This run uses the ASAP7 PDK with modified .lib files. The gates' delay, capacitance and power values were changed, so the results differ from those of the original ASAP7. The other PDK files (.lef, .gds, wire RC) are unchanged.

`src/rtl/kbd_pkg.sv`:
```
// Shared types and scan-code constants for the PS/2 keyboard decoder.
package kbd_pkg;

    typedef enum logic [1:0] {
        IDLE,
        EXT,
        BRK,
        EXTBRK
    } kbd_state_t;

    typedef enum logic [1:0] {
        PH_CAPTURE,
        PH_POP,
        PH_GAP
    } kbd_phase_t;

    localparam logic [7:0] SC_EXT = 8'hE0;
    localparam logic [7:0] SC_BRK = 8'hF0;

endpackage

```
`src/rtl/kbd_ascii_rom.sv`:
```
// Scan-code set 2 to ASCII lookup (unshifted letters, digits, space, Enter).
// Only present in builds that define KBD_ASCII_EN.
`ifdef KBD_ASCII_EN
module kbd_ascii_rom (
    input  logic [7:0] code,
    output logic [7:0] ascii
);

    always_comb begin
        ascii = 8'h00;
        case (code)
            8'h1C: ascii = 8'h61; 8'h32: ascii = 8'h62; 8'h21: ascii = 8'h63;
            8'h23: ascii = 8'h64; 8'h24: ascii = 8'h65; 8'h2B: ascii = 8'h66;
            8'h34: ascii = 8'h67; 8'h33: ascii = 8'h68; 8'h43: ascii = 8'h69;
            8'h3B: ascii = 8'h6A; 8'h42: ascii = 8'h6B; 8'h4B: ascii = 8'h6C;
            8'h3A: ascii = 8'h6D; 8'h31: ascii = 8'h6E; 8'h44: ascii = 8'h6F;
            8'h4D: ascii = 8'h70; 8'h15: ascii = 8'h71; 8'h2D: ascii = 8'h72;
            8'h1B: ascii = 8'h73; 8'h2C: ascii = 8'h74; 8'h3C: ascii = 8'h75;
            8'h2A: ascii = 8'h76; 8'h1D: ascii = 8'h77; 8'h22: ascii = 8'h78;
            8'h35: ascii = 8'h79; 8'h1A: ascii = 8'h7A;
            8'h45: ascii = 8'h30; 8'h16: ascii = 8'h31; 8'h1E: ascii = 8'h32;
            8'h26: ascii = 8'h33; 8'h25: ascii = 8'h34; 8'h2E: ascii = 8'h35;
            8'h36: ascii = 8'h36; 8'h3D: ascii = 8'h37; 8'h3E: ascii = 8'h38;
            8'h46: ascii = 8'h39;
            8'h29: ascii = 8'h20;
            8'h5A: ascii = 8'h0D;
            default: ascii = 8'h00;
        endcase
    end

endmodule
`endif

```
`src/rtl/kbd_decoder.sv`:
```
// PS/2 scan-code decoder: pops bytes from the receiver FIFO and tracks make/break events.
// Define KBD_ASCII_EN to include the ASCII lookup; otherwise key_ascii is tied to zero.
module kbd_decoder #(
    parameter int CNT_W = 8
) (
    input  logic             clk,
    input  logic             resetn,
    input  logic [7:0]       ps2_data,
    input  logic             ps2_ready,
    output logic             ps2_nextdata_n,
    output logic             key_valid,
    output logic             key_release,
    output logic [7:0]       key_code,
    output logic             key_ext,
    output logic             key_down,
    output logic [7:0]       key_ascii,
    output logic [CNT_W-1:0] press_count
);
    import kbd_pkg::*;

    kbd_state_t       state_q, state_d;
    kbd_phase_t       phase_q, phase_d;
    logic             nextdata_n_d, valid_d, release_d, ext_d, down_d;
    logic [7:0]       code_d;
    logic [CNT_W-1:0] count_d;
    logic             is_prefix;

    assign is_prefix = (ps2_data == SC_EXT) || (ps2_data == SC_BRK);

    always_ff @(posedge clk or negedge resetn) begin
        if (!resetn) begin
            state_q <= IDLE;
            phase_q <= PH_CAPTURE;
        end else begin
            state_q <= state_d;
            phase_q <= phase_d;
        end
    end

    // Byte accepted in the capture phase is decoded at the same edge, so its
    // pop request and any event pulse appear together in the following cycle.
    always_comb begin
        state_d      = state_q;
        phase_d      = phase_q;
        nextdata_n_d = 1'b1;
        valid_d      = 1'b0;
        release_d    = 1'b0;
        code_d       = key_code;
        ext_d        = key_ext;
        down_d       = key_down;
        count_d      = press_count;
        unique case (phase_q)
            PH_CAPTURE: begin
                if (ps2_ready) begin
                    phase_d      = PH_POP;
                    nextdata_n_d = 1'b0;
                    unique case (state_q)
                        IDLE, EXT: begin
                            if (ps2_data == SC_EXT) begin
                                state_d = EXT;
                            end else if (ps2_data == SC_BRK) begin
                                state_d = (state_q == EXT) ? EXTBRK : BRK;
                            end else begin
                                state_d = IDLE;
                                if (!(key_down && ({state_q == EXT, ps2_data} == {key_ext, key_code}))) begin
                                    code_d  = ps2_data;
                                    ext_d   = (state_q == EXT);
                                    down_d  = 1'b1;
                                    valid_d = 1'b1;
                                    count_d = press_count + CNT_W'(1);
                                end
                            end
                        end
                        BRK, EXTBRK: begin
                            state_d = IDLE;
                            if (!is_prefix && key_down &&
                                ({state_q == EXTBRK, ps2_data} == {key_ext, key_code})) begin
                                down_d    = 1'b0;
                                release_d = 1'b1;
                            end
                        end
                    endcase
                end
            end
            PH_POP:  phase_d = PH_GAP;
            default: phase_d = PH_CAPTURE;
        endcase
    end

    always_ff @(posedge clk or negedge resetn) begin
        if (!resetn) begin
            ps2_nextdata_n <= 1'b1;
            key_valid      <= 1'b0;
            key_release    <= 1'b0;
            key_code       <= 8'h00;
            key_ext        <= 1'b0;
            key_down       <= 1'b0;
            press_count    <= '0;
        end else begin
            ps2_nextdata_n <= nextdata_n_d;
            key_valid      <= valid_d;
            key_release    <= release_d;
            key_code       <= code_d;
            key_ext        <= ext_d;
            key_down       <= down_d;
            press_count    <= count_d;
        end
    end

`ifdef KBD_ASCII_EN
    logic [7:0] rom_ascii;

    kbd_ascii_rom u_ascii_rom (
        .code  (key_code),
        .ascii (rom_ascii)
    );

    assign key_ascii = key_ext ? 8'h00 : rom_ascii;
`else
    assign key_ascii = 8'h00;
`endif

endmodule
```
`config.mk`:
```
export PLATFORM = asap7
export DESIGN_NAME = kbd_decoder
export DESIGN_NICKNAME = d
export VERILOG_FILES = /design/src/rtl/kbd_pkg.sv /design/src/rtl/kbd_ascii_rom.sv /design/src/rtl/kbd_decoder.sv
export SDC_FILE = /design/constraint.sdc
export NUM_CORES = 1
export LEC_CHECK = 0
export BUFFER_PORTS_ARGS = -buffer_cell BUFx2_ASAP7_75t_R
export CORE_UTILIZATION = 53
export CORNER = TC
export CTS_CLUSTER_SIZE = 14
export DETAILED_ROUTE_END_ITERATION = 7
export GPL_ROUTABILITY_DRIVEN = 0
export PLACE_DENSITY = 0.81
export SLEW_MARGIN = 15
export SYNTH_ARGS = -nofsm -noshare
export SYNTH_HDL_FRONTEND = slang
export SYNTH_SLANG_ARGS = --single-unit
export TC_NLDM_LIB_FILES = /design/modified/asap7sc7p5t_AO_RVT_TT_nldm_211120.lib /design/modified/asap7sc7p5t_INVBUF_RVT_TT_nldm_220122.lib /design/modified/asap7sc7p5t_OA_RVT_TT_nldm_211120.lib /design/modified/asap7sc7p5t_SIMPLE_RVT_TT_nldm_211120.lib /design/modified/asap7sc7p5t_SEQ_RVT_TT_nldm_220123.lib
```
`constraint.sdc`:
```
# times in ps, capacitances in fF
create_clock -name clk -period 425 [get_ports clk]
set_input_delay 42.5 -clock clk [delete_from_list [all_inputs] [get_ports clk]]
set_output_delay 42.5 -clock clk [all_outputs]
set_load 2 [all_outputs]
```
`asap7_excerpts/config.mk`:
```
# Excerpt of asap7/config.mk
# The design's config.mk overrides what is set with ?=.
export DONT_USE_CELLS          = *x1p*_ASAP7* *xp*_ASAP7*
export DONT_USE_CELLS          += SDF* ICG*
export IO_PLACER_H             ?= M4
export IO_PLACER_V             ?= M5
export PLACE_DENSITY ?= 0.60
export MIN_ROUTING_LAYER       ?= M2
export MIN_CLK_ROUTING_LAYER   ?= M4
export MAX_ROUTING_LAYER       ?= M7
```
`asap7_excerpts/tech.lef`:
```
# Excerpt of asap7/lef/asap7_tech_1x_201209.lef
LAYER M2
  TYPE ROUTING ;
  DIRECTION HORIZONTAL ;
  WIDTH 0.018 ;
  PITCH 0.045 0.036 ;
END M2
LAYER M3
  TYPE ROUTING ;
  DIRECTION VERTICAL ;
  PITCH 0.036 ;
  WIDTH 0.018 ;
END M3
LAYER M4
  TYPE ROUTING ;
  DIRECTION HORIZONTAL ;
  PITCH 0.048 ;
  WIDTH 0.024 ;
END M4
LAYER M5
  TYPE ROUTING ;
  DIRECTION VERTICAL ;
  PITCH 0.048 ;
  WIDTH 0.024 ;
END M5
LAYER M6
  TYPE ROUTING ;
  DIRECTION HORIZONTAL ;
  PITCH 0.064 ;
  WIDTH 0.032 ;
END M6
LAYER M7
  TYPE ROUTING ;
  DIRECTION VERTICAL ;
  PITCH 0.064 ;
  WIDTH 0.032 ;
  TYPE ROUTING ;
  DIRECTION VERTICAL ;
END M7
# Excerpt of asap7/lef/asap7sc7p5t_28_R_1x_220121a.lef
SITE asap7sc7p5t
  CLASS CORE ;
  SIZE 0.054 BY 0.270 ;
END asap7sc7p5t
```
`asap7_excerpts/setRC.tcl`:
```
# Excerpt of asap7/setRC.tcl
# Resistance in kohm and capacitance in fF, per um of wire. Final timing uses extracted values instead.
set_layer_rc -layer M2 -resistance 4.62311E-02 -capacitance 1.84542E-01
set_layer_rc -layer M3 -resistance 3.63251E-02 -capacitance 1.53955E-01
set_layer_rc -layer M4 -resistance 2.03083E-02 -capacitance 1.89434E-01
set_layer_rc -layer M5 -resistance 1.93005E-02 -capacitance 1.71593E-01
set_layer_rc -layer M6 -resistance 1.18619E-02 -capacitance 1.76146E-01
set_layer_rc -layer M7 -resistance 1.25311E-02 -capacitance 1.47030E-01
set_wire_rc -signal -resistance 3.23151E-02 -capacitance 1.73323E-01
set_wire_rc -clock -resistance 5.13971E-02 -capacitance 1.44549E-01
```
`asap7_excerpts/modified/cells.lib`:
```
/* Modified .lib (not the original ASAP7 values) */
/* An excerpt, not the whole library; the values are the modified ones that the flow read. It holds,
   for a selection of cell families, the type with the most total area after synthesis of the first
   run. It also covers part of the worst setup path after synthesis of the first run. Delay tables
   are given for some arcs of that path, cut to the rows and columns near its slews and loads. Where
   several tables fit an arc's edges, the slowest sets its delay; tables that set no delay on this
   path are left out. Further tables are examples, with their first few index points only. Units and
   nominal conditions, the same in each file, are given once. Other cells, attributes and tables are
   omitted. */
/* /design/modified/asap7sc7p5t_AO_RVT_TT_nldm_211120.lib (modified) */
library (asap7sc7p5t_AO_RVT_TT_nldm_211120) {
  delay_model : table_lookup;
  capacitive_load_unit (1,ff);
  leakage_power_unit : "1pW";
  time_unit : "1ps";
  voltage_unit : "1V";
  nom_voltage : 0.7;
  lu_table_template (delay_template_7x7_x1) {
    variable_1 : input_net_transition;
    variable_2 : total_output_net_capacitance;
  }
  cell (AO21x1_ASAP7_75t_R) {
    area : 0.08748;
    leakage_power () {
      value : 55.8132;
    }
    pin (Y) {
      direction : output;
      function : "(A1 * A2) + (B)";
      max_capacitance : 46.08;
      timing () {
        related_pin : "A1";
        timing_sense : positive_unate;
        timing_type : combinational;
        cell_rise (delay_template_7x7_x1) {
          index_1 ("5, 10, 20");
          index_2 ("0.72, 1.44");
          values ( \
            "23.8965, 28.5867", \
            "25.4843, 30.1723", \
            "28.401, 33.094" \
          );
        }
      }
    }
    pin (A1) {
      direction : input;
      capacitance : 0.478181;
    }
    pin (A2) {
      direction : input;
      capacitance : 0.490217;
    }
    pin (B) {
      direction : input;
      capacitance : 0.490834;
    }
  }
}
/* /design/modified/asap7sc7p5t_INVBUF_RVT_TT_nldm_220122.lib (modified) */
library (asap7sc7p5t_INVBUF_RVT_TT_nldm_211120) {
  lu_table_template (delay_template_7x7_x1) {
    variable_1 : input_net_transition;
    variable_2 : total_output_net_capacitance;
  }
  cell (BUFx2_ASAP7_75t_R) {
    area : 0.0729;
    leakage_power () {
      value : 113.234;
    }
    pin (Y) {
      direction : output;
      function : "A";
      max_capacitance : 92.16;
    }
    pin (A) {
      direction : input;
      capacitance : 0.432766;
    }
  }
  cell (BUFx6f_ASAP7_75t_R) {
    area : 0.1458;
    pin (Y) {
      direction : output;
      function : "A";
      max_capacitance : 184.32;
      timing () {
        related_pin : "A";
        timing_sense : positive_unate;
        timing_type : combinational;
        cell_fall (delay_template_7x7_x1) {
          index_1 ("20, 40");
          index_2 ("2.88, 5.76, 11.52");
          values ( \
            "24.0243, 26.5312, 30.7888", \
            "30.8193, 33.4506, 37.8561" \
          );
        }
      }
    }
    pin (A) {
      direction : input;
      capacitance : 0.974325;
    }
  }
  cell (INVx1_ASAP7_75t_R) {
    area : 0.04374;
    leakage_power () {
      value : 25.5794;
    }
    pin (Y) {
      direction : output;
      function : "!A";
      max_capacitance : 46.08;
      timing () {
        related_pin : "A";
        timing_sense : negative_unate;
        timing_type : combinational;
        cell_rise (delay_template_7x7_x1) {
          index_1 ("5, 10, 20");
          index_2 ("0.72, 1.44");
          values ( \
            "8.08137, 11.5143", \
            "10.1783, 13.5906", \
            "13.564, 17.8643" \
          );
        }
      }
    }
    pin (A) {
      direction : input;
      capacitance : 0.595131;
    }
  }
}
/* /design/modified/asap7sc7p5t_OA_RVT_TT_nldm_211120.lib (modified) */
library (asap7sc7p5t_OA_RVT_TT_nldm_211120) {
  lu_table_template (delay_template_7x7_x1) {
    variable_1 : input_net_transition;
    variable_2 : total_output_net_capacitance;
  }
  power_lut_template (power_template_7x7_x1) {
    variable_1 : input_transition_time;
    variable_2 : total_output_net_capacitance;
  }
  cell (OA211x2_ASAP7_75t_R) {
    area : 0.11664;
    pin (Y) {
      direction : output;
      function : "(A1 * B * C) + (A2 * B * C)";
      max_capacitance : 92.16;
      timing () {
        related_pin : "B";
        timing_sense : positive_unate;
        timing_type : combinational;
        when : "(A1 * A2 * C)";
        cell_fall (delay_template_7x7_x1) {
          index_1 ("5, 10");
          index_2 ("2.88, 5.76");
          values ( \
            "59.0396, 68.7461", \
            "61.7259, 71.3751" \
          );
        }
      }
    }
    pin (A1) {
      direction : input;
      capacitance : 0.439283;
    }
    pin (A2) {
      direction : input;
      capacitance : 0.465217;
    }
    pin (B) {
      direction : input;
      capacitance : 0.354431;
    }
    pin (C) {
      direction : input;
      capacitance : 0.364009;
    }
  }
  cell (OA21x2_ASAP7_75t_R) {
    area : 0.10206;
    leakage_power () {
      value : 99.5803;
    }
    pin (Y) {
      direction : output;
      function : "(A1 * B) + (A2 * B)";
      max_capacitance : 92.16;
      internal_power () {
        related_pin : "B";
        when : "(!A1 * A2)";
        rise_power (power_template_7x7_x1) {
          index_1 ("5, 10");
          index_2 ("1.44, 2.88");
          values ( \
            "0.151036, 0.158335", \
            "0.147816, 0.154895" \
          );
        }
      }
    }
    pin (A1) {
      direction : input;
      capacitance : 0.499216;
    }
    pin (A2) {
      direction : input;
      capacitance : 0.526402;
    }
    pin (B) {
      direction : input;
      capacitance : 0.515389;
    }
  }
}
/* /design/modified/asap7sc7p5t_SIMPLE_RVT_TT_nldm_211120.lib (modified) */
library (asap7sc7p5t_SIMPLE_RVT_TT_nldm_211120) {
  lu_table_template (delay_template_7x7_x1) {
    variable_1 : input_net_transition;
    variable_2 : total_output_net_capacitance;
  }
  power_lut_template (power_template_7x7_x1) {
    variable_1 : input_transition_time;
    variable_2 : total_output_net_capacitance;
  }
  cell (AND3x1_ASAP7_75t_R) {
    area : 0.08748;
    leakage_power () {
      value : 45.342;
    }
    pin (Y) {
      direction : output;
      function : "(A * B * C)";
      max_capacitance : 46.08;
    }
    pin (A) {
      direction : input;
      capacitance : 0.642833;
    }
    pin (B) {
      direction : input;
      capacitance : 0.602786;
    }
    pin (C) {
      direction : input;
      capacitance : 0.601996;
    }
  }
  cell (AND5x1_ASAP7_75t_R) {
    area : 0.11664;
    pin (Y) {
      direction : output;
      function : "(A * B * C * D * E)";
      max_capacitance : 368.64;
      timing () {
        related_pin : "C";
        timing_sense : positive_unate;
        timing_type : combinational;
        cell_fall (delay_template_7x7_x1) {
          index_1 ("5, 10, 20, 40");
          index_2 ("5.76, 11.52");
          values ( \
            "40.9891, 61.4639", \
            "42.8123, 63.2941", \
            "46.84, 67.3273", \
            "54.1649, 74.6612" \
          );
        }
      }
    }
    pin (A) {
      direction : input;
      capacitance : 0.561845;
    }
    pin (B) {
      direction : input;
      capacitance : 0.509752;
    }
    pin (C) {
      direction : input;
      capacitance : 0.50874;
    }
    pin (D) {
      direction : input;
      capacitance : 0.510309;
    }
    pin (E) {
      direction : input;
      capacitance : 0.550476;
    }
  }
  cell (NAND2x2_ASAP7_75t_R) {
    area : 0.1458;
    leakage_power () {
      value : 127.73;
    }
    pin (Y) {
      direction : output;
      function : "(!A) + (!B)";
      max_capacitance : 92.16;
      timing () {
        related_pin : "A";
        timing_sense : negative_unate;
        timing_type : combinational;
        cell_rise (delay_template_7x7_x1) {
          index_1 ("5, 10");
          index_2 ("1.44, 2.88, 5.76");
          values ( \
            "11.2357, 14.5451, 20.7749", \
            "13.0816, 16.3459, 22.7701" \
          );
        }
      }
    }
    pin (A) {
      direction : input;
      capacitance : 1.67218;
    }
    pin (B) {
      direction : input;
      capacitance : 1.77438;
    }
  }
  cell (NOR2x2_ASAP7_75t_R) {
    area : 0.1458;
    leakage_power () {
      value : 109.964;
    }
    pin (Y) {
      direction : output;
      function : "(!A * !B)";
      max_capacitance : 92.16;
      timing () {
        related_pin : "A";
        timing_sense : negative_unate;
        timing_type : combinational;
        cell_rise (delay_template_7x7_x1) {
          index_1 ("5, 10, 20");
          index_2 ("1.44, 2.88, 5.76");
          values ( \
            "9.61322, 12.5616, 18.3624", \
            "11.1505, 14.118, 19.9478", \
            "13.5755, 16.89, 22.7638" \
          );
        }
      }
    }
    pin (A) {
      direction : input;
      capacitance : 1.75702;
    }
    pin (B) {
      direction : input;
      capacitance : 1.86626;
    }
  }
  cell (OR3x1_ASAP7_75t_R) {
    area : 0.08748;
    leakage_power () {
      value : 38.5267;
    }
    pin (Y) {
      direction : output;
      function : "(A) + (B) + (C)";
      max_capacitance : 46.08;
      timing () {
        related_pin : "B";
        timing_sense : positive_unate;
        timing_type : combinational;
        cell_fall (delay_template_7x7_x1) {
          index_1 ("10, 20, 40");
          index_2 ("0.72, 1.44");
          values ( \
            "38.5703, 43.4109", \
            "41.8042, 46.6468", \
            "47.8526, 52.7542" \
          );
        }
      }
    }
    pin (A) {
      direction : input;
      capacitance : 0.473207;
    }
    pin (B) {
      direction : input;
      capacitance : 0.44245;
    }
    pin (C) {
      direction : input;
      capacitance : 0.442678;
    }
  }
  cell (TIEHIx1_ASAP7_75t_R) {
    area : 0.04374;
    leakage_power () {
      value : 0.552405;
    }
    pin (H) {
      direction : output;
      function : "1";
    }
  }
  cell (XNOR2x2_ASAP7_75t_R) {
    area : 0.16038;
    leakage_power () {
      value : 89.8841;
    }
    pin (Y) {
      direction : output;
      function : "(A * B) + (!A * !B)";
      max_capacitance : 92.16;
      internal_power () {
        related_pin : "B";
        when : "!A";
        rise_power (power_template_7x7_x1) {
          index_1 ("5, 10");
          index_2 ("1.44, 2.88");
          values ( \
            "0.342784, 0.34827", \
            "0.340012, 0.345271" \
          );
        }
      }
    }
    pin (A) {
      direction : input;
      capacitance : 0.787851;
    }
    pin (B) {
      direction : input;
      capacitance : 0.761682;
    }
  }
  cell (XOR2x1_ASAP7_75t_R) {
    area : 0.17496;
    pin (Y) {
      direction : output;
      function : "(A * !B) + (!A * B)";
      max_capacitance : 46.08;
      timing () {
        related_pin : "A";
        timing_sense : positive_unate;
        timing_type : combinational;
        when : "!B";
        cell_fall (delay_template_7x7_x1) {
          index_1 ("40, 80");
          index_2 ("0.72, 1.44");
          values ( \
            "33.1521, 35.2877", \
            "40.3901, 42.686" \
          );
        }
      }
    }
    pin (A) {
      direction : input;
      capacitance : 1.23039;
    }
    pin (B) {
      direction : input;
      capacitance : 1.23329;
    }
  }
}
/* /design/modified/asap7sc7p5t_SEQ_RVT_TT_nldm_220123.lib (modified) */
library (asap7sc7p5t_SEQ_RVT_TT_nldm_220123) {
  lu_table_template (delay_template_7x7) {
    variable_1 : input_net_transition;
    variable_2 : total_output_net_capacitance;
  }
  power_lut_template (passive_power_template_7x1) {
    variable_1 : input_transition_time;
  }
  cell (DFFASRHQNx1_ASAP7_75t_R) {
    area : 0.37908;
    leakage_power () {
      value : 135.621;
    }
    pin (QN) {
      direction : output;
      function : "IQN";
      max_capacitance : 46.08;
      timing () {
        related_pin : "CLK";
        timing_sense : non_unate;
        timing_type : rising_edge;
        cell_fall (delay_template_7x7) {
          index_1 ("5, 10, 20");
          index_2 ("1.44, 2.88, 5.76");
          values ( \
            "78.4796, 90.7417, 108.871", \
            "80.8082, 93.0763, 111.206", \
            "85.3428, 97.6134, 115.746" \
          );
        }
      }
    }
    pin (CLK) {
      direction : input;
      capacitance : 0.449012;
      internal_power () {
        when : "(!D * !RESETN * !SETN * !QN)";
        rise_power (passive_power_template_7x1) {
          index_1 ("5, 10, 20");
          values ( \
            "0.162879, 0.161106, 0.158129" \
          );
        }
      }
    }
    pin (D) {
      direction : input;
      capacitance : 0.544829;
    }
    pin (RESETN) {
      direction : input;
      capacitance : 0.717596;
    }
    pin (SETN) {
      direction : input;
      capacitance : 1.04707;
    }
    ff (IQN,IQNN) {
      clear : "!SETN";
      clocked_on : "CLK";
      next_state : "!D";
      preset : "!RESETN";
    }
  }
}
```
# results with the modified .lib
==> After elaboration in Yosys (flattened, before gate mapping) <==
Cells that the tools add are included.
{ "classes": {"mux": 23, "eq_ne": 13, "reduce_logical": 12, "n_addsub": 1, "n_bitwise": 3} }
{ "ops": {"columns": ["cell", "n"], "rows": [
  ["equality test 9 bit", 2],
  ["two-way mux 1 bit", 17],
  ["equality test 8 bit, second input constant", 2],
  ["AND reduction 6 bit", 2],
  ["!= test 2 bit, second input constant", 5],
  ["adder 8 x 1 -> 8 bit, second input constant", 1],
  ["one-hot mux 2 bit (2 select lines)", 2],
  ["two-way mux 2 bit", 3],
  ["equality test 2 x 1 -> 1 bit, second input constant", 2],
  ["equality test 2 bit, second input constant", 2],
  ["logical NOT 2 bit", 2],
  ["OR reduction 2 bit", 2],
  ["logical AND 1 bit", 3],
  ["inverter 1 bit", 3],
  ["one-hot mux 1 bit (2 select lines)", 1],
  ["AND reduction 2 bit", 1],
  ["logical NOT 1 bit", 1],
  ["logical OR 1 bit", 1]
]} }
{ "word_totals": {"inputBits": 11, "regBits": 25} }

==> Depth between registers and ports, before layout <==
Gate-level depths: netlist of the first run.
{ "depth": {"ltp_word": 9, "mapped_depth": 7, "ltp_nobuf": 5} }

==> Worst setup path before layout of the first run <==
No wires, ideal clock.
{ "synth_path": {"path_type": "register -> register", "startpoint": "register key_code[4]", "endpoint": "register press_count[3]", "path_slack_ps": 93.8, "path_buffers": 1, "stages_incl_launch_ff": 7, "period_less_slack_ps": 331.2, "arrival_time_ps": 305.5, "setup_ps": 25.6, "cell_sequence": "DFFASRHQNx1 > XOR2x1 > AND5x1 > OA211x2 > BUFx6f > OR3x1 > XNOR2x2"} }
{ "synth_via": {"elab_chain_len": 4} }
{ "synth_lines": {"columns": ["item", "line_no", "rtl"], "rows": [
  ["from (decl)", "kbd_decoder.sv:13", "output logic [7:0] key_code,"],
  ["from (signal assigned)", "kbd_decoder.sv:103", "key_code <= code_d;"],
  ["equality test 9 bit", "kbd_decoder.sv:65", "if (!(key_down && ({state_q == EXT, ps2_data} == {key_ext, key_code}))) begin"],
  ["logical AND 1 bit", "kbd_decoder.sv:65", null],
  ["inverter 1 bit (no line)", null, null],
  ["AND reduction 6 bit (no line)", null, null],
  ["to (signal assigned)", "kbd_decoder.sv:106", "press_count <= count_d;"],
  ["to (decl)", "kbd_decoder.sv:17", "output logic [CNT_W-1:0] press_count"]
]} }
No other way between the ends.
A chain may end at the register's enable or synchronous reset.

==> Final worst setup path of the first run <==
{ "layout_path": {"startpoint": "register state_q[1]", "endpoint": "register press_count[7]"} }
{ "layout_via": {"elab_chain_len": 5, "elab_cells_between_ends": 7, "classes_between": "eq/ne: 2; bitwise: 1; reduce/logical: 4"} }
{ "layout_lines": {"columns": ["item", "line_no", "rtl"], "rows": [
  ["from (decl)", "kbd_decoder.sv:21", "kbd_state_t state_q, state_d;"],
  ["from (signal assigned)", "kbd_decoder.sv:35", "state_q <= state_d;"],
  ["equality test 2 x 1 -> 1 bit", "kbd_decoder.sv:57, kbd_decoder.sv:65", null],
  ["equality test 9 bit", "kbd_decoder.sv:65", null],
  ["logical AND 1 bit", "kbd_decoder.sv:65", null],
  ["inverter 1 bit (no line)", null, null],
  ["AND reduction 6 bit (no line) *", null, null]
]} }
Mark *: on every way between the ends. The rest lies on a longest branch, timed or not.

==> Cells and area after synthesis of the first run, for the excerpt's cell types <==
{ "synth_cells_by_type": {"columns": ["lib_cell", "n", "area_um2"], "rows": [
  ["DFFASRHQNx1", 25, 9.477],
  ["XNOR2x2", 9, 1.443],
  ["OA21x2", 12, 1.225],
  ["OR3x1", 14, 1.225],
  ["INVx1", 26, 1.137],
  ["BUFx2", 9, 0.656],
  ["AND3x1", 5, 0.437],
  ["AO21x1", 3, 0.262],
  ["AND5x1", 2, 0.233],
  ["XOR2x1", 1, 0.175],
  ["BUFx6f", 1, 0.146],
  ["NAND2x2", 1, 0.146],
  ["NOR2x2", 1, 0.146],
  ["OA211x2", 1, 0.117],
  ["TIEHIx1", 1, 0.044],
  ["other types (12)", 24, 2.785],
  ["total", 135, 19.654]
]} }

==> Worst setup path after synthesis of the first run, arc by arc <==
No wires, ideal clock.
{ "synth_path_start": {"path_type": "register -> register", "launch_clk_at_ps": 0.0} }
{ "synth_path_arcs": {"columns": ["lib_cell", "pins", "edge_in_out", "in_slew_ps", "fanout", "load_fF", "cell_delay_ps"], "rows": [
  ["DFFASRHQNx1", "CLK to QN", "rise to fall", 0.0, 2, 1.81, 79.3],
  ["XOR2x1", "A to Y", "fall to fall", 41.1, 2, 0.99, 34.2],
  ["AND5x1", "C to Y", "fall to fall", 17.9, 1, 0.35, 26.7],
  ["OA211x2", "B to Y", "fall to fall", 7.5, 7, 3.63, 62.9],
  ["BUFx6f", "A to Y", "fall to fall", 34.7, 10, 5.84, 31.7],
  ["OR3x1", "B to Y", "fall to fall", 13.7, 1, 0.68, 39.5],
  ["XNOR2x2", "B to Y", "fall to rise", 16.0, 1, 0.54, 31.2]
]} }
{ "synth_path_end": {"arrival_time_ps": 305.5, "t_required_ps": 399.4, "path_slack_ps": 93.8} }

# results with the modified .lib
==> impl_metrics.json, run 1 <==
{
  "status": "complete, no violations",
  "die_w_um": 8.089,
  "finalCritPeriodShare": 0.8846,
  "clock-skew-final_ps": 5.205,
  "ys_ff_latch": 25,
  "synth.top_cell.area_share": 0.4822,
  "synth.most_common_cell": "INVx1",
  "cp.arrival_ps": 414,
  "area_growth_pct": 22.77,
  "ios": 40,
  "place_area_um2": 23.66,
  "ys.flop_type": "DFFASRHQNx1",
  "via_count": 1339,
  "grt_pass1_wl_um": 576,
  "yosysWarnings": 1,
  "cts_buffer_depth": 2,
  "synth.cell_area_um2": 19.65,
  "whs_ps": 0.7971,
  "n_antenna_cell": 0,
  "synth_compound_area_frac": 0.08754,
  "synth_comb_area_leader": "simple AND/OR/NAND/NOR gates",
  "fillers": 200,
  "final_util": 0.6717,
  "post-cts-setup-buffers": 0,
  "synth-xor-area-share": 0.1395,
  "syn_avg_cell_area_um2": 0.1456,
  "powerDensity_nw_per_um2": 7058,
  "firstDrtPassIters": 2,
  "async_flop_share": 1.000,
  "cts_root_buf": "BUFx2",
  "max_slew.worst_pin.slew_ps": 121.9,
  "portBuffers": 31,
  "grt_pass1_vias": 1355,
  "post_cts_resized": 0,
  "finalSetupViolCount": 0,
  "design_area_um2": 24.13,
  "start_util": 0.5471,
  "yosys.area_share.adder": 0,
  "synth_commonest_cells": "26 x INVx1, 25 x DFFASRHQNx1, 14 x OR3x1",
  "wl_per_cell_um": 1.475,
  "path_max_fanout": 16,
  "slew_violations": 0,
  "drv_cap": 0,
  "ys_seq_area_frac": 0.4822,
  "grt_setup_unrepaired": "false",
  "vdd.ir_drop.worst_mv": 1.967,
  "path_class": "reg2reg",
  "cp-end-kind": "flop",
  "cp-start-kind": "flop",
  "numCtsBuffers": 3,
  "grt_max_degree": 26,
  "dp_hpwl_um": 276.9,
  "synthCells": 135,
  "drive_gt1_frac": 0.4063,
  "routed_wl_um": 348,
  "hp-class": "in2async",
  "synth_area_leaders": "DFFASRHQNx1 48%, XNOR2x2 7.3%, OA21x2 6.2%",
  "drtIter0Drc": 25,
  "netlist.top_cell.by_area": "DFFASRHQNx1",
  "cts_num_sinks": 25,
  "core-area_um2": 35.93,
  "hold_viol": 0,
  "synthSimpleGateAreaFrac": 0.1795,
  "die_h_um": 8.089,
  "final_nets": 204,
  "worst_r2r_path_depth": 5,
  "gr-usage-all-layers": 0.06763,
  "std_cell_rows": 22,
  "dieArea_um2": 65.43,
  "grt-ovfl-total": 0,
  "ys_types": 27,
  "leakage_uw": 0.008259,
  "drcViolationCount": 0,
  "clk-insertion-delay-late_ps": 55,
  "cts_tree": "built",
  "p_total_uw": 170.3,
  "path_clk_slew_ps": 46,
  "max_slew_margin": 0.6191,
  "period_needed_ps": 375.9,
  "vias_per_cell": 5.674,
  "crit_required_ps": 463,
  "max_freq_mhz": 2660,
  "htreeDepth": 1,
  "setup_tns_ps": 0,
  "drtAntennaViolNets": 0
}
## stage by stage
step	cells	setup WS (ps)
2_1_floorplan	166	93.83
3_3_place_gp	230	64.84
3_5_place_dp	230	59.72
4_1_cts	235	52.33
5_1_grt	236	42.59
6_report	236	49.07
## final timing paths
path | startpoint | slack (ps) | to
worst max-delay path | state_q[1] | 49 | press_count[7]
worst min-delay path | resetn | 0.8 | press_count[0]
worst max register to register | state_q[1] | 49 | press_count[7]
worst min register to register | phase_q[1] | 85 | phase_q[1]
max in group asynchronous | resetn | 346 | ps2_nextdata_n
min in group clk | ps2_ready | 20 | phase_q[0]
## where the power goes
group          total [uW]  internal, uW  leakage, uW  switching, uW
sequential           63.8          50.4      0.00203           13.4
combinational        79.9          36.0      0.00596           44.0
clock                26.5          6.66     0.000269           19.9
total                 170          93.1      0.00826           77.2
## critical path: stages, from the launching register on
cell and delay [ps]:
DFFASRHQNx1 96, INVx1 27, OA21x2 45, OA211x2 80, OR4x2 76, XNOR2x2 33
## cell type report
class | instances | area [um2] | area share
timing repair buffer | 33 | 2.406 | 0.09970
clock buffer | 4 | 0.3208 | 0.01329
tap | 44 | 1.283 | 0.05317
sequential | 25 | 9.477 | 0.3927
inverter | 27 | 1.210 | 0.05015
multi-input combinational | 70 | 7.990 | 0.3311
tie | 33 | 1.443 | 0.05982
## state kept, by name (all words and copies together) (netlist names)
name            flops
key_down            1
key_ext             1
phase_q             2
ps2_nextdata_n      1
key_release         1
key_valid           1
press_count         8
key_code            8
state_q             2
## cell usage in the layout (no fill, tap or decap)
| cell type | synthesis | layout |
|---|---|---|
| XOR2x2 | 7 | 7 |
| OA21x2 | 12 | 12 |
| XOR2x1 | 1 | 1 |
| OA211x2 | 1 | 1 |
| NOR2x1 | 1 | 1 |
| AND4x2 | 1 | 1 |
| OR3x1 | 14 | 14 |
| INVx3 | 1 | 1 |
| OR4x2 | 5 | 5 |
| XNOR2x2 | 9 | 9 |
| AND4x1 | 1 | 1 |
| TIEHIx1 | 1 | 25 |
| AND2x2 | 3 | 3 |
| NAND2x1 | 1 | 1 |
| INVx1 | 26 | 26 |
| OR4x1 | 1 | 1 |
| AND5x1 | 2 | 2 |
| AO21x1 | 3 | 3 |
| NOR2x2 | 1 | 1 |
| DFFASRHQNx1 | 25 | 25 |
| NAND2x2 | 1 | 1 |
| BUFx4 | 0 | 1 |
| AND3x1 | 5 | 5 |
| BUFx2 | 9 | 36 |
| OAI21x1 | 1 | 1 |
| TIELOx1 | 1 | 8 |
## timing repair
action | 4_1_cts | 5_1_grt
hold buffers | 1 | 1
endpoints found under the hold margin | 24 | 1
endpoints found under the setup margin | 0 | 0
## layer usage
layer  routed length (um)  global-route usage  vias to the layer above  part of all wire
M7                      0                   0                        -                 0
M6                      0                   0                        0                 0
M5                     19             0.02883                        0             0.055
M4                     38             0.03059                       25              0.11
M3                    176              0.1400                       91              0.51
M2                    114              0.1320                      720              0.33
M1                      -                   -                      503                 -
## logic make-up after synthesis
kind of cell / after synthesis
XOR/XNOR: 17
other: 2
buffers and inverters: 38
AND/OR/NAND/NOR: 36
flip-flops: 25
AO/OA/AOI/OAI: 17
No activity file was read; power rests on OpenSTA's default activity.
==> run 2: changes to the inputs <==
CORE_UTILIZATION = 55   (was 53)
CTS_BUF_LIST = BUFx4_ASAP7_75t_R BUFx8_ASAP7_75t_R   (was default)
GPL_TIMING_DRIVEN = 0   (was default)
PLACE_DENSITY = 0.83   (was 0.81)
# results with the modified .lib
==> impl_metrics.json, run 2 (synthesized netlist as in run 1, its figures left out) <==
{
  "whs_ps": 0.7525,
  "max_stage_delay_ps": 91,
  "via_count": 1355,
  "n_antenna_cell": 0,
  "critical-path-slowest-cell": "DFFASRHQNx1",
  "dieArea_um2": 63.63,
  "final_nets": 214,
  "vias_per_cell": 5.553,
  "cp_cell_sequence": "INVx1 -> OA21x2 -> OA211x2 -> BUFx6f -> OR3x1 -> XNOR2x2",
  "start_util": 0.5836,
  "grt_pass1_vias": 1312,
  "top_regs": "key_code: 8 flops, press_count: 8 flops",
  "max_slew.worst_pin.slew_ps": 119.7,
  "cts_tree": "built",
  "grt_pass1_wl_um": 568,
  "die_h_um": 7.977,
  "path_clk_slew_ps": 30,
  "leakage_uw": 0.009644,
  "max_freq_mhz": 2850,
  "regArea_um2": 9.477,
  "period_needed_ps": 350.8,
  "numCtsBuffers": 3,
  "post-cts-setup-buffers": 0,
  "cts_buffer_depth": 2,
  "final_util": 0.7403,
  "crit_required_ps": 468,
  "final_common_cell": "BUFx2",
  "multi_input_area_um2": 7.990,
  "cts_root_buf": "BUFx4",
  "vdd.ir_drop.worst_mv": 2.134,
  "drtIter0Drc": 57,
  "routed_wl_um": 342,
  "clk-insertion-delay-late_ps": 61,
  "powerDensity_nw_per_um2": 6904,
  "cts_num_sinks": 25,
  "path_max_fanout": 10,
  "core-area_um2": 33.68,
  "gr-usage-all-layers": 0.07238,
  "ios": 40,
  "slew_violations": 0,
  "status": "complete, no violations",
  "max_slew_margin": 0.6260,
  "finalSetupViolCount": 0,
  "clock-skew-final_ps": 4.184,
  "hp-class": "in2async",
  "std_cell_rows": 21,
  "die_w_um": 7.977,
  "cp.arrival_ps": 394,
  "fillers": 191,
  "cp-end-kind": "flop",
  "grt_max_degree": 26,
  "area_growth_pct": 26.85,
  "grt_setup_unrepaired": "false",
  "wl_per_cell_um": 1.402,
  "portBuffers": 31,
  "path_class": "reg2reg",
  "layout_common_cells": "41 x BUFx2, 26 x INVx1, 25 x DFFASRHQNx1, 25 x TIEHIx1, 14 x OR3x1",
  "drtAntennaViolNets": 0,
  "drive_gt1_frac": 0.4356,
  "drv_cap": 0,
  "cp-start-kind": "flop",
  "drcViolationCount": 0,
  "hold_viol": 0,
  "setup_tns_ps": 0,
  "finalCritPeriodShare": 0.8255,
  "grt-ovfl-total": 0,
  "firstDrtPassIters": 3,
  "htreeDepth": 1,
  "dp_hpwl_um": 272.8
}
## run 2: changes by cell type in the layout (fill, tap and decap cells not counted)
cell	delta
BUFx3	+1
BUFx2	+5
BUFx4	+2
BUFx6f	+1
INVx2	+1
## run 2: through the flow
step	cells	instance area (um2)	setup slack, ps	power, uW
2_1_floorplan	166	21.01	93.83	124.3
3_3_place_gp	239	24.49	80.68	144.2
3_5_place_dp	239	24.49	76.48	145.4
4_1_cts	244	24.93	74.54	173.0
5_1_grt	244	24.93	61.20	180.6
6_report	244	24.93	74.15	172.1
## run 2: per-layer routing
layer  wire length, um  up-vias  GRT usage  part of all wire
M6                   0        0          0                 0
M3                 164      108     0.1469              0.48
M2                 119      696     0.1550              0.35
M7                   0        -          0                 0
M1                   -      522          -                 -
M5                  22        0    0.02945             0.064
M4                  36       29    0.02596              0.11
## run 2: where the power goes
part	leakage, uW	switching, uW	internal [uW]
Sequential	0.00203	12.9	50.6
Clock	0.000323	19.9	7.81
Combinational	0.00729	43.9	36.9
Total	0.00964	76.8	95.4
## run 2: worst paths after layout
check | start | endpoint | slack [ps] | cells after the start
max | state_q[1] | press_count[3] | 74 | 6
min | resetn | phase_q[1] | 0.8 | 2
max reg2reg | state_q[1] | press_count[3] | 74 | 6
min reg2reg | phase_q[1] | phase_q[1] | 87 | 1
max in group asynchronous | resetn | ps2_nextdata_n | 352 | 2
min in group clk | ps2_ready | phase_q[0] | 15 | 3
## run 2: what timing repair did
item                                    in CTS  in global routing
hold endpoints to repair                    24                  0
hold buffers                                 1                  0
gates resized for setup                      0                  0
endpoints found under the setup margin       0                  0
## run 2: final cells by class
type | instances | area share
clock inverter | 1 | 0.002339
tap | 42 | 0.04912
clock buffer | 3 | 0.01228
sequential | 25 | 0.3801
multi-input combinational | 70 | 0.3205
tie | 33 | 0.05789
buffer | 11 | 0.03567
inverter | 27 | 0.04854
timing repair buffer | 32 | 0.09357
## run 2: worst max-delay path: cells and delay by family, from the launching register on
kind / cells / cell delay, ps
flip-flops: 1 / 91
AO/OA/AOI/OAI: 2 / 108
XOR/XNOR: 1 / 32
buffers and inverters: 2 / 62
AND/OR/NAND/NOR: 1 / 41
==> run 3: changes to the inputs <==
ABC_AREA = 1   (was default)
CORE_UTILIZATION = 51   (was 55)
PLACE_DENSITY = 0.79   (was 0.83)
clock period = 320 ps   (was 425 ps; I/O delays follow)
# results with the modified .lib
==> impl_metrics.json, run 3 <==
{
  "max_slew_margin": 0.6395,
  "async_flop_share": 1.000,
  "ys_seq_area_frac": 0.3842,
  "ys_types": 21,
  "synth.top_cell.area_share": 0.3842,
  "hp-class": "in2reg",
  "clock-skew-final_ps": 3.568,
  "area_growth_pct": 27.96,
  "finalCritPeriodShare": 0.9351,
  "die_h_um": 8.954,
  "whs_ps": 4.451,
  "cts_buffer_depth": 2,
  "layout_common_cells": "53 x BUFx2, 28 x NAND2x1, 25 x DFFASRHQNx1, 25 x TIEHIx1, 24 x NOR2x2",
  "synth_commonest_cells": "28 x NAND2x1, 25 x DFFASRHQNx1, 24 x NOR2x2",
  "cp-start-kind": "flop",
  "netlist.top_cell.by_area": "DFFASRHQNx1",
  "firstDrtPassIters": 2,
  "die_w_um": 8.954,
  "vdd.ir_drop.worst_mv": 2.181,
  "max_slew.worst_pin.slew_ps": 115.3,
  "path_clk_slew_ps": 29,
  "ys.flop_type": "DFFASRHQNx1",
  "ios": 40,
  "via_count": 1469,
  "fin_cells": 302,
  "powerDensity_nw_per_um2": 7892,
  "hold_viol": 0,
  "yosys.area_share.adder": 0,
  "htreeDepth": 1,
  "synth_area_leaders": "DFFASRHQNx1 38%, NOR2x2 14%, XOR2x2 10%",
  "drive_gt1_frac": 0.4405,
  "gr-usage-all-layers": 0.06043,
  "path_max_fanout": 8,
  "dp.cells": 281,
  "cts_tree": "built",
  "fillers": 252,
  "drcViolationCount": 0,
  "grt-ovfl-total": 0,
  "cp.arrival_ps": 339,
  "power_switching_uw": 125.4,
  "n_antenna_cell": 0,
  "seqPwrFrac": 0.293,
  "ys_ff_latch": 25,
  "syn_avg_cell_area_um2": 0.1460,
  "grt_pass1_vias": 1481,
  "p_int_uw": 123.7,
  "synth.cell_area_um2": 24.67,
  "slew_violations": 0,
  "vias_per_cell": 4.864,
  "cp-end-kind": "flop",
  "clk-insertion-delay-late_ps": 60,
  "synth_compound_area_frac": 0.01182,
  "path_class": "reg2reg",
  "crit_required_ps": 360,
  "std_cell_rows": 25,
  "dieArea_um2": 80.17,
  "grt_max_degree": 25,
  "synth.most_common_cell": "NAND2x1",
  "finalSetupViolCount": 0,
  "synth-xor-area-share": 0.1176,
  "final_common_cell": "BUFx2",
  "grt_setup_unrepaired": "false",
  "pwr-share-clk": 0.156,
  "drv_cap": 0,
  "max_freq_mhz": 3342,
  "yosysWarnings": 1,
  "synth_comb_area_leader": "simple AND/OR/NAND/NOR gates",
  "p_total_uw": 249.1,
  "start_util": 0.5287,
  "p_sw_frac": 0.5035,
  "comb_power_share": 0.551,
  "grt_pass1_wl_um": 609,
  "synthSimpleGateAreaFrac": 0.3788,
  "final_nets": 264,
  "cts_num_sinks": 25,
  "status": "complete, no violations",
  "dp_hpwl_um": 283.5,
  "cts_root_buf": "BUFx4",
  "leakage_uw": 0.01425,
  "numCtsBuffers": 3,
  "core-area_um2": 46.66,
  "routed_wl_um": 374,
  "portBuffers": 31,
  "multi_input_area_um2": 12.54,
  "synthCells": 169,
  "drtAntennaViolNets": 0,
  "period_needed_ps": 299.2,
  "top_regs": "key_code: 8 flops, press_count: 8 flops",
  "regArea_um2": 9.477,
  "wl_per_cell_um": 1.238,
  "drtIter0Drc": 13
}
run 3: changes by cell type after synthesis, moves of 4 or more:
cell / change
NAND2x1: +27
NAND3x1: +4
NOR2x1: +18
NOR2x2: +23
OA21x2: -12
OR3x1: -14
OR4x2: -5
XNOR2x2: -8
XOR2x2: +9
run 3: kinds of logic after synthesis:
logic type,count (synthesis)
other,2
AOI/OAI and AO/OA,3
DFF,25
xor gates and xnor gates,18
buffers and inverters,38
and+or+nand+nor,83
run 3: path summary, 6_finish.rpt:
path                             from  cells past startpoint              to  slack [ps]
max                        state_q[1]                      8  press_count[0]          21
min                         ps2_ready                      3      phase_q[0]           4
max reg2reg                state_q[1]                      8  press_count[0]          21
min reg2reg                phase_q[0]                      1      phase_q[1]          76
max in group asynchronous      resetn                      5     key_code[5]         239
min in group asynchronous      resetn                      5  ps2_nextdata_n          20
run 3: power by group through the flow:
stage,Sequential [uW],Clock (uW),Combinational [uW]
after floorplan,72.7,0,110
after global placement,73.9,0,133
after CTS,72.8,40.1,137
final,72.9,39.0,137
after detailed placement,74.4,0,135
after global routing,74.0,42.0,145
run 3: worst max-delay path, cell delays in order (launching register included):
cell,delay (ps)
DFFASRHQNx1,95
INVx3,15
NOR2x2,14
XOR2x1,29
NOR2x2,17
NAND3x1,26
NAND2x2,17
BUFx6f,27
XOR2x2,37
run 3: final cells by class:
cell class,instances,share of cell area
sequential,25,0.3002
multi-input combinational,104,0.3972
buffer,12,0.04203
tap,50,0.04619
inverter,26,0.03926
timing repair buffer,48,0.1164
clock buffer,4,0.01293
tie,33,0.04573
run 3: layer usage:
layer  track usage  wire, um  vias up  part of all wire
M1               -         -      609                 -
M2          0.1155       128      763              0.34
M3          0.1340       196       66              0.52
M4         0.01574        24       31             0.064
M5         0.02747        25        0             0.067
M6               0         0        0                 0
M7               0         0        -                 0
run 3: repair_timing:
item / 4_1_cts / 5_1_grt
hold buffers: 13 / 0
setup endpoints to repair: 19 / 9
gates resized for setup: 0 / 0
setup buffers: 2 / 2
endpoints found under the hold margin: 32 / 0
pin swaps: 0 / 1
run 3: per-stage QoR:
step	utilization	cell area, um2	setup slack, ps	TNS, ps
2_1_floorplan	-	26.03	-5.901	-52.21
3_3_place_gp	0.6375	29.74	-22.14	-210.0
3_5_place_dp	0.6375	29.74	-25.88	-272.4
4_1_cts	0.6703	31.27	1.494	0
5_1_grt	0.6766	31.57	13.45	0
6_report	0.6766	31.57	20.77	0
